===== src/rtl/board_test_sequencer.sv =====
// Exhaustive-sweep board tester: drives every input pattern, waits a settle time,
// compares masked board outputs against a golden lookup and tallies mismatches.
module board_test_sequencer #(
  parameter int unsigned N_IN   = 4,
  parameter int unsigned N_OUT  = 4,
  parameter int unsigned SETTLE = 2
) (
  input  logic              clk,
  input  logic              rst_n,
  input  logic              start,
  input  logic              abort,
  output logic [N_IN-1:0]   stim,
  input  logic [N_OUT-1:0]  resp,
  output logic [N_IN-1:0]   exp_addr,
  input  logic [N_OUT-1:0]  exp_data,
  input  logic [N_OUT-1:0]  cmp_mask,
  output logic              busy,
  output logic              done,
  output logic              pass,
  output logic [7:0]        err_count,
  output logic [N_IN-1:0]   first_fail,
  output logic              first_fail_valid
);

  localparam int unsigned CNT_W = 4;
  localparam int unsigned ERR_W = 8;
  localparam logic [CNT_W-1:0] SETTLE_LOAD = CNT_W'(SETTLE - 1);
  localparam logic [N_IN-1:0]  LAST_PAT    = {N_IN{1'b1}};
  localparam logic [ERR_W-1:0] ERR_MAX     = {ERR_W{1'b1}};

  typedef enum logic [1:0] {
    S_IDLE,
    S_SETTLE,
    S_SAMPLE,
    S_DONE
  } state_t;

  state_t            state;
  logic [CNT_W-1:0]  settle_cnt;
  logic              mismatch;
  logic [ERR_W-1:0]  err_next;

  // Golden table is addressed directly by the applied pattern.
  assign exp_addr = stim;

  // Masked compare and saturating error count for the current SAMPLE cycle.
  always_comb begin
    mismatch = |((resp ^ exp_data) & cmp_mask);
    err_next = err_count;
    if (mismatch && (err_count != ERR_MAX)) begin
      err_next = err_count + 1'b1;
    end
  end

  always_ff @(posedge clk or negedge rst_n) begin
    if (!rst_n) begin
      state            <= S_IDLE;
      stim             <= '0;
      settle_cnt       <= '0;
      busy             <= 1'b0;
      done             <= 1'b0;
      pass             <= 1'b0;
      err_count        <= '0;
      first_fail       <= '0;
      first_fail_valid <= 1'b0;
    end else if (abort) begin
      // Results are kept so a debugger can inspect the aborted sweep.
      state      <= S_IDLE;
      stim       <= '0;
      settle_cnt <= '0;
      busy       <= 1'b0;
      done       <= 1'b0;
      pass       <= 1'b0;
    end else begin
      case (state)
        S_IDLE, S_DONE: begin
          if (start) begin
            state            <= S_SETTLE;
            stim             <= '0;
            settle_cnt       <= SETTLE_LOAD;
            busy             <= 1'b1;
            done             <= 1'b0;
            pass             <= 1'b0;
            err_count        <= '0;
            first_fail       <= '0;
            first_fail_valid <= 1'b0;
          end
        end
        S_SETTLE: begin
          if (settle_cnt == '0) begin
            state <= S_SAMPLE;
          end else begin
            settle_cnt <= settle_cnt - 1'b1;
          end
        end
        S_SAMPLE: begin
          err_count <= err_next;
          if (mismatch && !first_fail_valid) begin
            first_fail       <= stim;
            first_fail_valid <= 1'b1;
          end
          if (stim == LAST_PAT) begin
            state <= S_DONE;
            busy  <= 1'b0;
            done  <= 1'b1;
            pass  <= (err_next == '0);
          end else begin
            state      <= S_SETTLE;
            stim       <= stim + 1'b1;
            settle_cnt <= SETTLE_LOAD;
          end
        end
        default: state <= S_IDLE;
      endcase
    end
  end

endmodule

===== config.mk =====
export PLATFORM = ihp-sg13g2
export DESIGN_NAME = board_test_sequencer
export DESIGN_NICKNAME = d
export VERILOG_FILES = /design/src/rtl/board_test_sequencer.sv
export SDC_FILE = /design/constraint.sdc
export NUM_CORES = 1
export LEC_CHECK = 0
export BUFFER_PORTS_ARGS = -buffer_cell sg13g2_buf_4
export CAP_MARGIN = 0
export CORE_MARGIN = 20
export CORE_UTILIZATION = 55
export CTS_BUF_LIST = sg13g2_buf_8
export DETAILED_ROUTE_END_ITERATION = 10
export GPL_TIMING_DRIVEN = 0
export PLACE_DENSITY = 0.82
export SYNTH_ARGS = -nofsm -noshare
export SYNTH_HDL_FRONTEND = slang
export SYNTH_SLANG_ARGS = --single-unit

===== constraint.sdc =====
create_clock -name clk -period 1.4 [get_ports clk]
set_input_delay 0.07 -clock clk [delete_from_list [all_inputs] [get_ports clk]]
set_output_delay 0.07 -clock clk [all_outputs]
set_load 0.01 [all_outputs]

# Word-level counts from Yosys, hierarchy flattened
# Cells that the tools add are included.
[word_totals]
ff_bits = 26
[op_classes]
n_addsub = 3
eq_ne = 12
mux = 32
n_bitwise = 3
n_reduce_logical = 16
[ops]
columns = ["cell", "count"]
rows = [
  ["$mux W4", 8],
  ["$mux W8", 2],
  ["$pmux W4 S2", 2],
  ["$pmux W8 S2", 1],
  ["$ne A3 B3 Y1 const B", 5],
  ["$pmux W4 S3", 1],
  ["$reduce_and A3 Y1", 4],
  ["$mux W1", 9],
  ["$add A8 B1 Y8 const B", 1],
  ["$logic_not A8 Y1", 1],
  ["$mux W2", 4],
  ["$ne A8 B8 Y1 const B", 1],
  ["$pmux W1 S2", 4],
  ["$pmux W2 S3", 1],
  ["$add A4 B1 Y4 const B", 1],
  ["$and A4 B4 Y4", 1],
  ["$eq A2 B2 Y1 const B", 2],
  ["$eq A4 B4 Y1 const B", 1],
  ["$logic_not A4 Y1", 1],
  ["$ne A2 B2 Y1 const B", 2],
  ["$reduce_and A4 Y1", 1],
  ["$reduce_or A4 Y1", 1],
  ["$sub A4 B1 Y4 const B", 1],
  ["$xor A4 B4 Y4", 1],
  ["9 further kinds", 10],
]

# Longest topological paths before layout
# Gate-level depths: netlist of run 1.
[logic_depth]
word_depth = 9
mapped_depth = 7
depth_no_buf = 5

# Least setup slack after synthesis of run 1
# Ideal clock, no wire load.
[synth_path]
path_kind = "register to register"
startpoint = "reg state[1]"
endpoint = "reg settle_cnt[1]"
setup_time_ns = 0.117
arrival_time_ns = 0.955
path_slack_ns = 0.328
stages_incl_launch_ff = 7
synth_period_minus_slack_ns = 1.072
path_cell_list = "dfrbpq_1 -> buf_8 -> nor2b_2 -> nand2_2 -> o21ai_1 -> a21o_1 -> a21o_1"
[synth_between]
elab_chain_cells = 4
elab_cells_between_ends = 11
cone_classes = "eq/ne (6); mux (2); reduce/logical (3)"
[synth_lines]
columns = ["element", "line", "text"]
rows = [
  ["start: declaration", "38", "state_t state;"],
  ["start signal: assignment", "57", "state <= S_IDLE;"],
  ["start signal: assignment", "68", "state <= S_IDLE;"],
  ["start signal: assignment", "78", "state <= S_SETTLE;"],
  ["$eq A2 B2 Y1 or $logic_not A2 Y1 (tied branches)", "75", "case (state)"],
  ["$reduce_or A2 Y1", "75", ""],
  ["$ne A3 B3 Y1 (no line) or $pmux W4 S3 (tied branches)", "n/a", ""],
  ["$reduce_and A3 Y1 (no line) or $mux W4 (tied branches)", "n/a", ""],
  ["end signal: assignment", "93", "settle_cnt <= settle_cnt - 1'b1;"],
  ["end: declaration", "39", "logic [CNT_W-1:0] settle_cnt;"],
]
# Parallel ways exist; a longest one is shown, timed or not.
# A chain may end at the register's enable or synchronous reset.

# Final worst setup path of run 1
[layout_path]
startpoint = "reg state[1]"
endpoint = "reg err_count[6]"
[layout_between]
elab_chain_cells = 4
elab_cells_between_ends = 8
cone_classes = "eq/ne (3); mux (1); reduce/logical (4)"
[layout_lines]
columns = ["element", "line", "text"]
rows = [
  ["$eq A2 B2 Y1 or $logic_not A2 Y1 (tied branches)", "75", ""],
  ["$reduce_or A2 Y1", "75", ""],
  ["$ne A2 B2 Y1 (no line) or $reduce_bool A2 Y1 (tied branches)", "n/a", ""],
  ["$reduce_and A3 Y1 (no line)", "n/a", ""],
  ["end signal: assignment", "97", "err_count <= err_next;"],
  ["end: declaration", "20", "output logic [7:0] err_count,"],
]
# Parallel ways exist; a longest one is shown, timed or not.

==> flow_metrics.py, run 1 <==
metrics = {
    "floorplanning": {
        "io_pins": 40,
        "die_w_um": 111,
        "die_y_um": 111,
        "start_util": 0.609,
        "die_area_um2": 12200,
        "n_tap_cell": 0,
        "core-area_um2": 4500,
        "rows": 17,
    },
    "pwr": {
        "p_leak_uw": 0.0832,
        "power_density_nw_per_um2": 543,
        "vdd_drop_max_uv": 6890,
        "p_total_uw": 1970,
    },
    "route": {
        "wl_metal2_um": 3270,
        "viasPerCell": 6.59,
        "wl_per_cell_um": 26.5,
        "vias": 1627,
        "metal4_length_um": 346,
        "finalWirelength_um": 6550,
        "dr.pass1.iters": 4,
        "wl_metal3_um": 2920,
        "ant_nets": 0,
        "drc_errors": 0,
        "drt_iter0_drc": 144,
    },
    "global_routing": {
        "antenna_found_initial": 0,
        "track_usage": 0.0753,
        "grt-ovfl-total": 0,
        "grt_pass1_vias": 1580,
        "grt_max_degree": 9,
        "grt_pass1_wl_um": 10400,
    },
    "yosys": {
        "synth.top_cell.area_share": 0.465,
        "synthCells": 180,
        "netlist_area_um2": 2740,
        "yosysSeqAreaShare": 0.465,
        "syn_area_per_cell_um2": 15.2,
        "synth.net_count": 196,
        "yosys_warnings": 1,
        "synth_area_leaders": "dfrbpq_1, nand2_1, nor2_1",
        "synth_cell_types": 26,
        "synth.largest_area_cell": "dfrbpq_1",
        "synth_seq_cells": 26,
    },
    "timing": {
        "drv_fanout": 0,
        "hold_violations": 0,
        "setup_violations": 0,
        "finalMaxSlewViolations": 0,
        "skew_ps": 3.03,
        "worstMarginPinSlew_ps": 279,
        "whs_ps": 143,
        "finalCritPeriodShare": 0.974,
        "slew_headroom": 0.889,
        "tns_ps": 0,
        "layout_min_cycle_time_ps": 1360,
        "clock.fmax_mhz": 733,
    },
    "cells_and_area": {
        "final_common_cell": "buf_4",
        "area.growth.synth_to_final_pct": 32.1,
        "fill_cells": 195,
        "layout-drive-gt1-share": 0.231,
        "finalInstanceArea_um2": 3620,
        "mostFrequentLayoutCells": "buf_4, dfrbpq_1, buf_1",
        "fin_nets": 263,
        "antenna_cells": 0,
        "fin_util": 0.804,
    },
    "setup_path": {
        "cp.required_ps": 1430,
        "startpoint_type": "flip-flop",
        "crit_path_end_kind": "flip-flop",
        "cp_slowest_cell": "a221oi_1",
        "worst-path-stages": 8,
        "path_cells": "buf_8 -> buf_2 -> nor2b_1 -> a22oi_1 -> buf_1 -> a221oi_1 -> a21o_1 -> o21ai_1",
        "worstPathArrival_ps": 1390,
        "cpLargestDelayFamily": "compound AO/OA/AOI/OAI gates",
        "worst_r2r_path_depth": 8,
        "cp_max_fo": 8,
        "crit_type": "reg -> reg",
        "slowest_delay_ps": 230,
        "critical_path_buf_inv_count": 3,
    },
    "clock_network": {
        "holdBufCountCts": 0,
        "clockBufferDepth": 2,
        "clk_pin_slew_ps": 30,
        "htreeDepth": 2,
        "clkSinkCount": 26,
        "numCtsBuffers": 5,
        "cts_tree": "done",
        "root_buffer": "buf_8",
        "clk_latency_ps": 140,
    },
    "placed_design": {
        "place_area_um2": 3390,
        "place_congestion": 0.567,
        "hpwl_um": 5140,
        "numPortBuffers": 39,
    },
    "outcome": {
        "status": "finished, final reports clean",
    },
    "job": {
        "max_cap_viol_count": 0,
    },
    "worst_hold_path": {
        "whs_path_depth": 3,
        "holdCritPathClass": "in -> reg",
    },
}
[registers in the layout, indices dropped and copies added (netlist names)]
name and count:
err_count 8, exp_addr 4, first_fail 4, settle_cnt 4, state 2, busy 1, done 1, first_fail_valid 1
pass 1
[metrics by stage]
stage	cells	worst slack [ps]
after detailed placement	230	-145
after global routing	247	-15.8
after floorplan	180	328
after global placement	219	104
after CTS	240	41.9
final	247	35.8
[cells by family after synthesis]
group / Yosys count / share of synthesized area
AO/OA/AOI/OAI: 48 / 0.181
XOR/XNOR: 4 / 0.0212
buffers and inverters: 19 / 0.0616
flip-flops: 26 / 0.465
multiplexers: 1 / 0.00728
AND/OR/NAND/NOR: 82 / 0.264
[Yosys cell counts]
library cell,instances
xor2_1,4
nor4_1,4
mux2_2,1
or3_1,1
a22oi_1,9
nor3_1,4
a21oi_1,14
nand2b_1,9
or4_1,1
a21o_1,5
buf_8,2
nand4_1,8
nor2_1,19
buf_1,6
o21ai_1,15
nand2_1,20
nor2b_2,1
buf_4,2
and3_1,4
nor2b_1,5
nand2_2,1
and2_1,3
nand3_1,2
a221oi_1,5
inv_1,9
dfrbpq_1,26
[final cells by class]
cell class,count,area [um2],area share
multi-input combinational,135,1300,0.360
sequential,26,1270,0.352
timing repair buffer,60,748,0.206
buffer,10,120,0.0331
clock buffer,5,118,0.0326
inverter,9,49.0,0.0135
clock inverter,2,10.9,0.00301
[final timing paths]
kind | startpoint | to | slack, ps
setup / recovery | state[1] | err_count[6] | 40
min in group asynchronous | rst_n | first_fail[3] | 290
hold reg to reg | settle_cnt[3] | settle_cnt[3] | 290
max in group asynchronous | rst_n | exp_addr[2] | 810
setup reg to reg | state[1] | err_count[6] | 40
hold / removal | abort | state[1] | 140
[routing by layer]
metal | track usage | share of wire | up-vias
Metal5 | 0 | 0.0017 | -
Metal4 | 0 | 0.053 | 2
Metal3 | 0.118 | 0.45 | 73
Metal2 | 0.193 | 0.50 | 757
Metal1 | - | - | 795
[worst reg2reg max path, delay by kind of cell, from the launching register on]
kind / cells / stage delay (ps)
AO/OA/AOI/OAI: 4 / 560
buffers and inverters: 3 / 350
flip-flops: 1 / 190
AND/OR/NAND/NOR: 1 / 160
[repair_timing]
| action | CTS | global route |
|---|---|---|
| setup buffers | 3 | 7 |
| pin swaps | 1 | 2 |
| endpoints found under the setup margin | 12 | 12 |
| resized for setup | 3 | 4 |
| cloned | 0 | 0 |
[power breakdown]
| part | internal (uW) | switching [uW] |
|---|---|---|
| sequential | 1090 | 47.4 |
| combinational | 186 | 195 |
| clock | 268 | 183 |
Note: power is estimated with default switching activity, not from simulation.
==> run 2, diff against run 1 <==
Settings changed: CORE_MARGIN 20 to 22, CORE_UTILIZATION 55 to 34, PLACE_DENSITY 0.82 to default.
==> flow_metrics.py, run 2 (synthesis results as in run 1) <==
metrics = {
    "outcome": {
        "status": "finished, final reports clean",
    },
    "route": {
        "viasPerCell": 6.11,
        "vias": 1492,
        "wl_metal2_um": 2830,
        "wl_metal3_um": 2990,
        "drt_iter0_drc": 56,
        "wl_per_cell_um": 24.7,
        "finalWirelength_um": 6020,
        "ant_nets": 0,
        "drc_errors": 0,
        "metal4_length_um": 194,
        "dr.pass1.iters": 4,
    },
    "clock_network": {
        "htreeDepth": 2,
        "clk_latency_ps": 150,
        "clkSinkCount": 26,
        "clockBufferDepth": 2,
        "root_buffer": "buf_8",
        "cts_tree": "done",
        "numCtsBuffers": 5,
        "holdBufCountCts": 0,
        "clk_pin_slew_ps": 30,
    },
    "setup_path": {
        "crit_type": "reg -> reg",
        "cp_max_fo": 8,
        "crit_path_end_kind": "flip-flop",
        "startpoint_type": "flip-flop",
        "worstPathArrival_ps": 1340,
        "cp.required_ps": 1430,
        "worst_r2r_path_depth": 8,
    },
    "floorplanning": {
        "start_util": 0.353,
        "die_y_um": 134,
        "die_w_um": 134,
        "io_pins": 40,
        "rows": 23,
        "core-area_um2": 7760,
        "n_tap_cell": 0,
        "die_area_um2": 17900,
    },
    "cells_and_area": {
        "area.growth.synth_to_final_pct": 30.8,
        "mostFrequentLayoutCells": "buf_4, dfrbpq_1, nand2_1",
        "largest_reg_flops": 8,
        "antenna_cells": 0,
        "fin_nets": 260,
        "layout-drive-gt1-share": 0.230,
        "finalInstanceArea_um2": 3590,
        "largest-register": "err_count",
        "final_common_cell": "buf_4",
    },
    "timing": {
        "worstMarginPinSlew_ps": 288,
        "drv_fanout": 0,
        "tns_ps": 0,
        "finalCritPeriodShare": 0.939,
        "slew_headroom": 0.885,
        "hold_violations": 0,
        "layout_min_cycle_time_ps": 1310,
        "setup_violations": 0,
        "clock.fmax_mhz": 761,
        "skew_ps": 3.45,
        "finalMaxSlewViolations": 0,
        "rsz0062_at_grt": "true",
    },
    "pwr": {
        "power_density_nw_per_um2": 542,
        "vdd_drop_max_uv": 7510,
        "p_total_uw": 1950,
        "p_leak_uw": 0.282,
    },
    "global_routing": {
        "track_usage": 0.0482,
        "grt_pass1_vias": 1542,
        "antenna_found_initial": 0,
        "grt_pass1_wl_um": 9590,
        "grt_max_degree": 9,
        "grt-ovfl-total": 0,
    },
    "placed_design": {
        "hpwl_um": 4670,
        "place_congestion": 0.541,
        "place_area_um2": 3390,
        "numPortBuffers": 39,
    },
    "worst_hold_path": {
        "holdCritPathClass": "in -> reg",
        "whs_path_depth": 3,
    },
    "job": {
        "max_cap_viol_count": 0,
    },
}
## run 2: changes by cell type in the layout (fill, tap and decap cells not counted), sizes merged
cell and delta:
buf -3
## run 2: report_power, final
part | total, uW | switching (uW) | internal, uW
sequential | 1130 | 45.0 | 1090
combinational | 365 | 182 | 183
clock | 449 | 181 | 268
total | 1950 | 408 | 1540
## run 2: area by class of cell
| cell class | count | area [um2] |
|---|---|---|
| inverter | 9 | 49.0 |
| multi-input combinational | 135 | 1300 |
| fill | 479 | 4170 |
| clock inverter | 2 | 10.9 |
| timing repair buffer | 57 | 717 |
| clock buffer | 5 | 118 |
| buffer | 10 | 120 |
| sequential | 26 | 1270 |
## run 2: final timing paths
path	slack (ps)	to	from
setup / recovery	90	err_count[6]	state[0]
hold / removal	160	done	abort
setup reg to reg	90	err_count[6]	state[0]
hold reg to reg	290	settle_cnt[2]	settle_cnt[2]
max in group asynchronous	800	first_fail_valid	rst_n
min in group asynchronous	310	state[1]	rst_n
## run 2: per-layer routing
| layer | part of all wire | global-route usage |
|---|---|---|
| Metal2 | 0.47 | 0.114 |
| Metal4 | 0.032 | 0 |
| Metal3 | 0.50 | 0.0824 |
| Metal5 | 0.00033 | 0 |
## run 2: critical path: stages, from the launching register on
cell and delay (ps):
dfrbpq_1 180, buf_8 80, buf_1 130, nor2b_1 150, a22oi_1 80, buf_1 160
a221oi_1 200, a21o_1 170, o21ai_1 50
## run 2: timing repair
action                     in CTS  in global routing
setup endpoints to repair      11                  6
pin swaps                       1                  2
setup buffers                   4                  3
resized for setup               3                  2
## run 2: per-stage QoR
step	std cells	utilization	hold WS, ps	setup WS, ps
final	244	0.462	155	85.6
after floorplan	180	-	167	328
after global placement	219	0.426	281	74.5
after detailed placement	230	0.436	287	-174
after CTS	241	0.458	149	56.7
after global routing	244	0.462	148	-11.6
==> run 3, diff against run 2 <==
Settings changed: CORE_MARGIN 22 to 18.
Clock period 1.4 ns to 1.6 ns, I/O delays scaled along.
==> flow_metrics.py, run 3 (synthesis results as in run 1) <==
metrics = {
    "timing": {
        "tns_ps": 0,
        "clock.fmax_mhz": 692,
        "setup_violations": 0,
        "skew_ps": 1.74,
        "worst_slack_ps": 154,
        "layout_min_cycle_time_ps": 1450,
        "finalCritPeriodShare": 0.904,
        "slew_headroom": 0.879,
        "finalMaxSlewViolations": 0,
        "rsz0062_at_grt": "false",
        "hold_violations": 0,
        "worstMarginPinSlew_ps": 303,
        "drv_fanout": 0,
    },
    "clock_network": {
        "htreeDepth": 2,
        "clkSinkCount": 26,
        "clockBufferDepth": 2,
        "numCtsBuffers": 5,
        "cts_tree": "done",
        "clk_pin_slew_ps": 30,
        "clk_latency_ps": 140,
        "root_buffer": "buf_8",
        "holdBufCountCts": 0,
    },
    "global_routing": {
        "grt_max_degree": 9,
        "antenna_found_initial": 0,
        "grt-ovfl-total": 0,
        "track_usage": 0.0544,
        "grt_pass1_wl_um": 9580,
        "grt_pass1_vias": 1511,
    },
    "setup_path": {
        "worstPathArrival_ps": 1460,
        "startpoint_type": "flip-flop",
        "crit_type": "reg -> reg",
        "crit_path_end_kind": "flip-flop",
        "cp_max_fo": 8,
        "cp.required_ps": 1610,
        "slowest_delay_ps": 180,
        "cp_slowest_cell": "dfrbpq_1",
        "cp_common_cell": "buf_1",
        "path_cells": "buf_8 -> buf_1 -> nor2b_2 -> buf_2 -> and2_1 -> buf_4 -> buf_1 -> nand4_1 -> o21ai_1",
    },
    "pwr": {
        "intPower_uw": 1340,
        "seq_power_share": 0.583,
        "power_density_nw_per_um2": 481,
        "swShare": 0.209,
        "clkPwrFrac": 0.230,
        "p_leak_uw": 0.284,
        "vdd_drop_max_uv": 6190,
        "p_total_uw": 1700,
        "combPwrFrac": 0.187,
        "p_sw_uw": 356,
    },
    "floorplanning": {
        "core-area_um2": 7760,
        "rows": 23,
        "start_util": 0.353,
        "die_y_um": 126,
        "io_pins": 40,
        "n_tap_cell": 0,
        "die_area_um2": 15800,
        "die_w_um": 126,
    },
    "route": {
        "drc_errors": 0,
        "dr.max_layer_used": "Metal4",
        "drt_iter0_drc": 82,
        "wl_metal3_um": 2860,
        "wl_metal2_um": 2980,
        "finalWirelength_um": 5950,
        "dr.pass1.iters": 4,
        "wl_per_cell_um": 24.9,
        "ant_nets": 0,
        "metal4_length_um": 104,
        "viasPerCell": 6.08,
        "vias": 1453,
    },
    "job": {
        "max_cap_viol_count": 0,
    },
    "placed_design": {
        "dp_cells": 231,
        "place_congestion": 0.482,
        "hpwl_um": 4620,
        "preCtsSetupSlack_ps": 38.7,
        "numPortBuffers": 39,
        "place_area_um2": 3390,
    },
    "cells_and_area": {
        "mostFrequentLayoutCells": "buf_4, dfrbpq_1, nand2_1",
        "seq_area_um2": 1270,
        "area.growth.synth_to_final_pct": 28.9,
        "multi_input_area_um2": 1300,
        "final_common_cell": "buf_4",
        "layout-drive-gt1-share": 0.218,
        "finalInstanceArea_um2": 3530,
        "fin_nets": 255,
        "antenna_cells": 0,
        "largest-register": "err_count",
        "instances_no_fill": 239,
        "largest_reg_flops": 8,
        "fill_cells": 485,
    },
    "worst_hold_path": {
        "holdCritPathClass": "in -> reg",
    },
    "outcome": {
        "status": "finished, final reports clean",
    },
}
-- run 3: changes by cell type in the layout (fill, tap and decap cells not counted), sizes merged --
cell,delta
buf,-5
-- run 3: timing repair --
action,in CTS,in global routing
gates resized for setup,0,1
endpoints found under the hold margin,0,0
setup buffers,0,1
setup endpoints to repair,0,10
-- run 3: worst max-delay path: cells and delay by family, from the launching register on --
kind / cells / cell delay [ps]
AND/OR/NAND/NOR: 3 / 440
AO/OA/AOI/OAI: 1 / 60
flip-flops: 1 / 180
buffers and inverters: 5 / 630
-- run 3: power groups by stage --
stage / registers [uW] / clock network, uW / logic, uW
global placement: 1010 / 0 / 288
detailed placement: 998 / 0 / 317
global route: 996 / 427 / 349
finish: 990 / 391 / 317
floorplan: 1010 / 0 / 142
CTS: 990 / 406 / 319
-- run 3: per-layer routing --
metal | track usage | up-vias
Metal5 | 0 | -
Metal4 | 0.000608 | 0
Metal3 | 0.0918 | 24
Metal2 | 0.130 | 654
Metal1 | - | 775
-- run 3: through the flow --
stage	util	hold slack, ps
6_report	0.455	164
5_1_grt	0.455	154
4_1_cts	0.454	152
3_5_place_dp	0.437	284
3_3_place_gp	0.426	280
2_1_floorplan	-	177
-- run 3: final cells by class --
class                      instances  area share
buffer                            10      0.0339
clock buffer                       5      0.0334
clock inverter                     2     0.00308
inverter                           9      0.0139
multi-input combinational        135       0.368
sequential                        26       0.361
timing repair buffer              52       0.187
-- run 3: worst paths after layout --
check / depth (start not counted) / startpoint / to / slack, ps
worst max-delay path: 9 / state[1] / first_fail[2] / 150
worst min-delay path: 3 / abort / done / 160
worst max register to register: 9 / state[1] / first_fail[2] / 150
worst min register to register: 2 / settle_cnt[2] / settle_cnt[2] / 290
max in group asynchronous: 3 / rst_n / err_count[0] / 1030
min in group asynchronous: 3 / rst_n / state[1] / 430
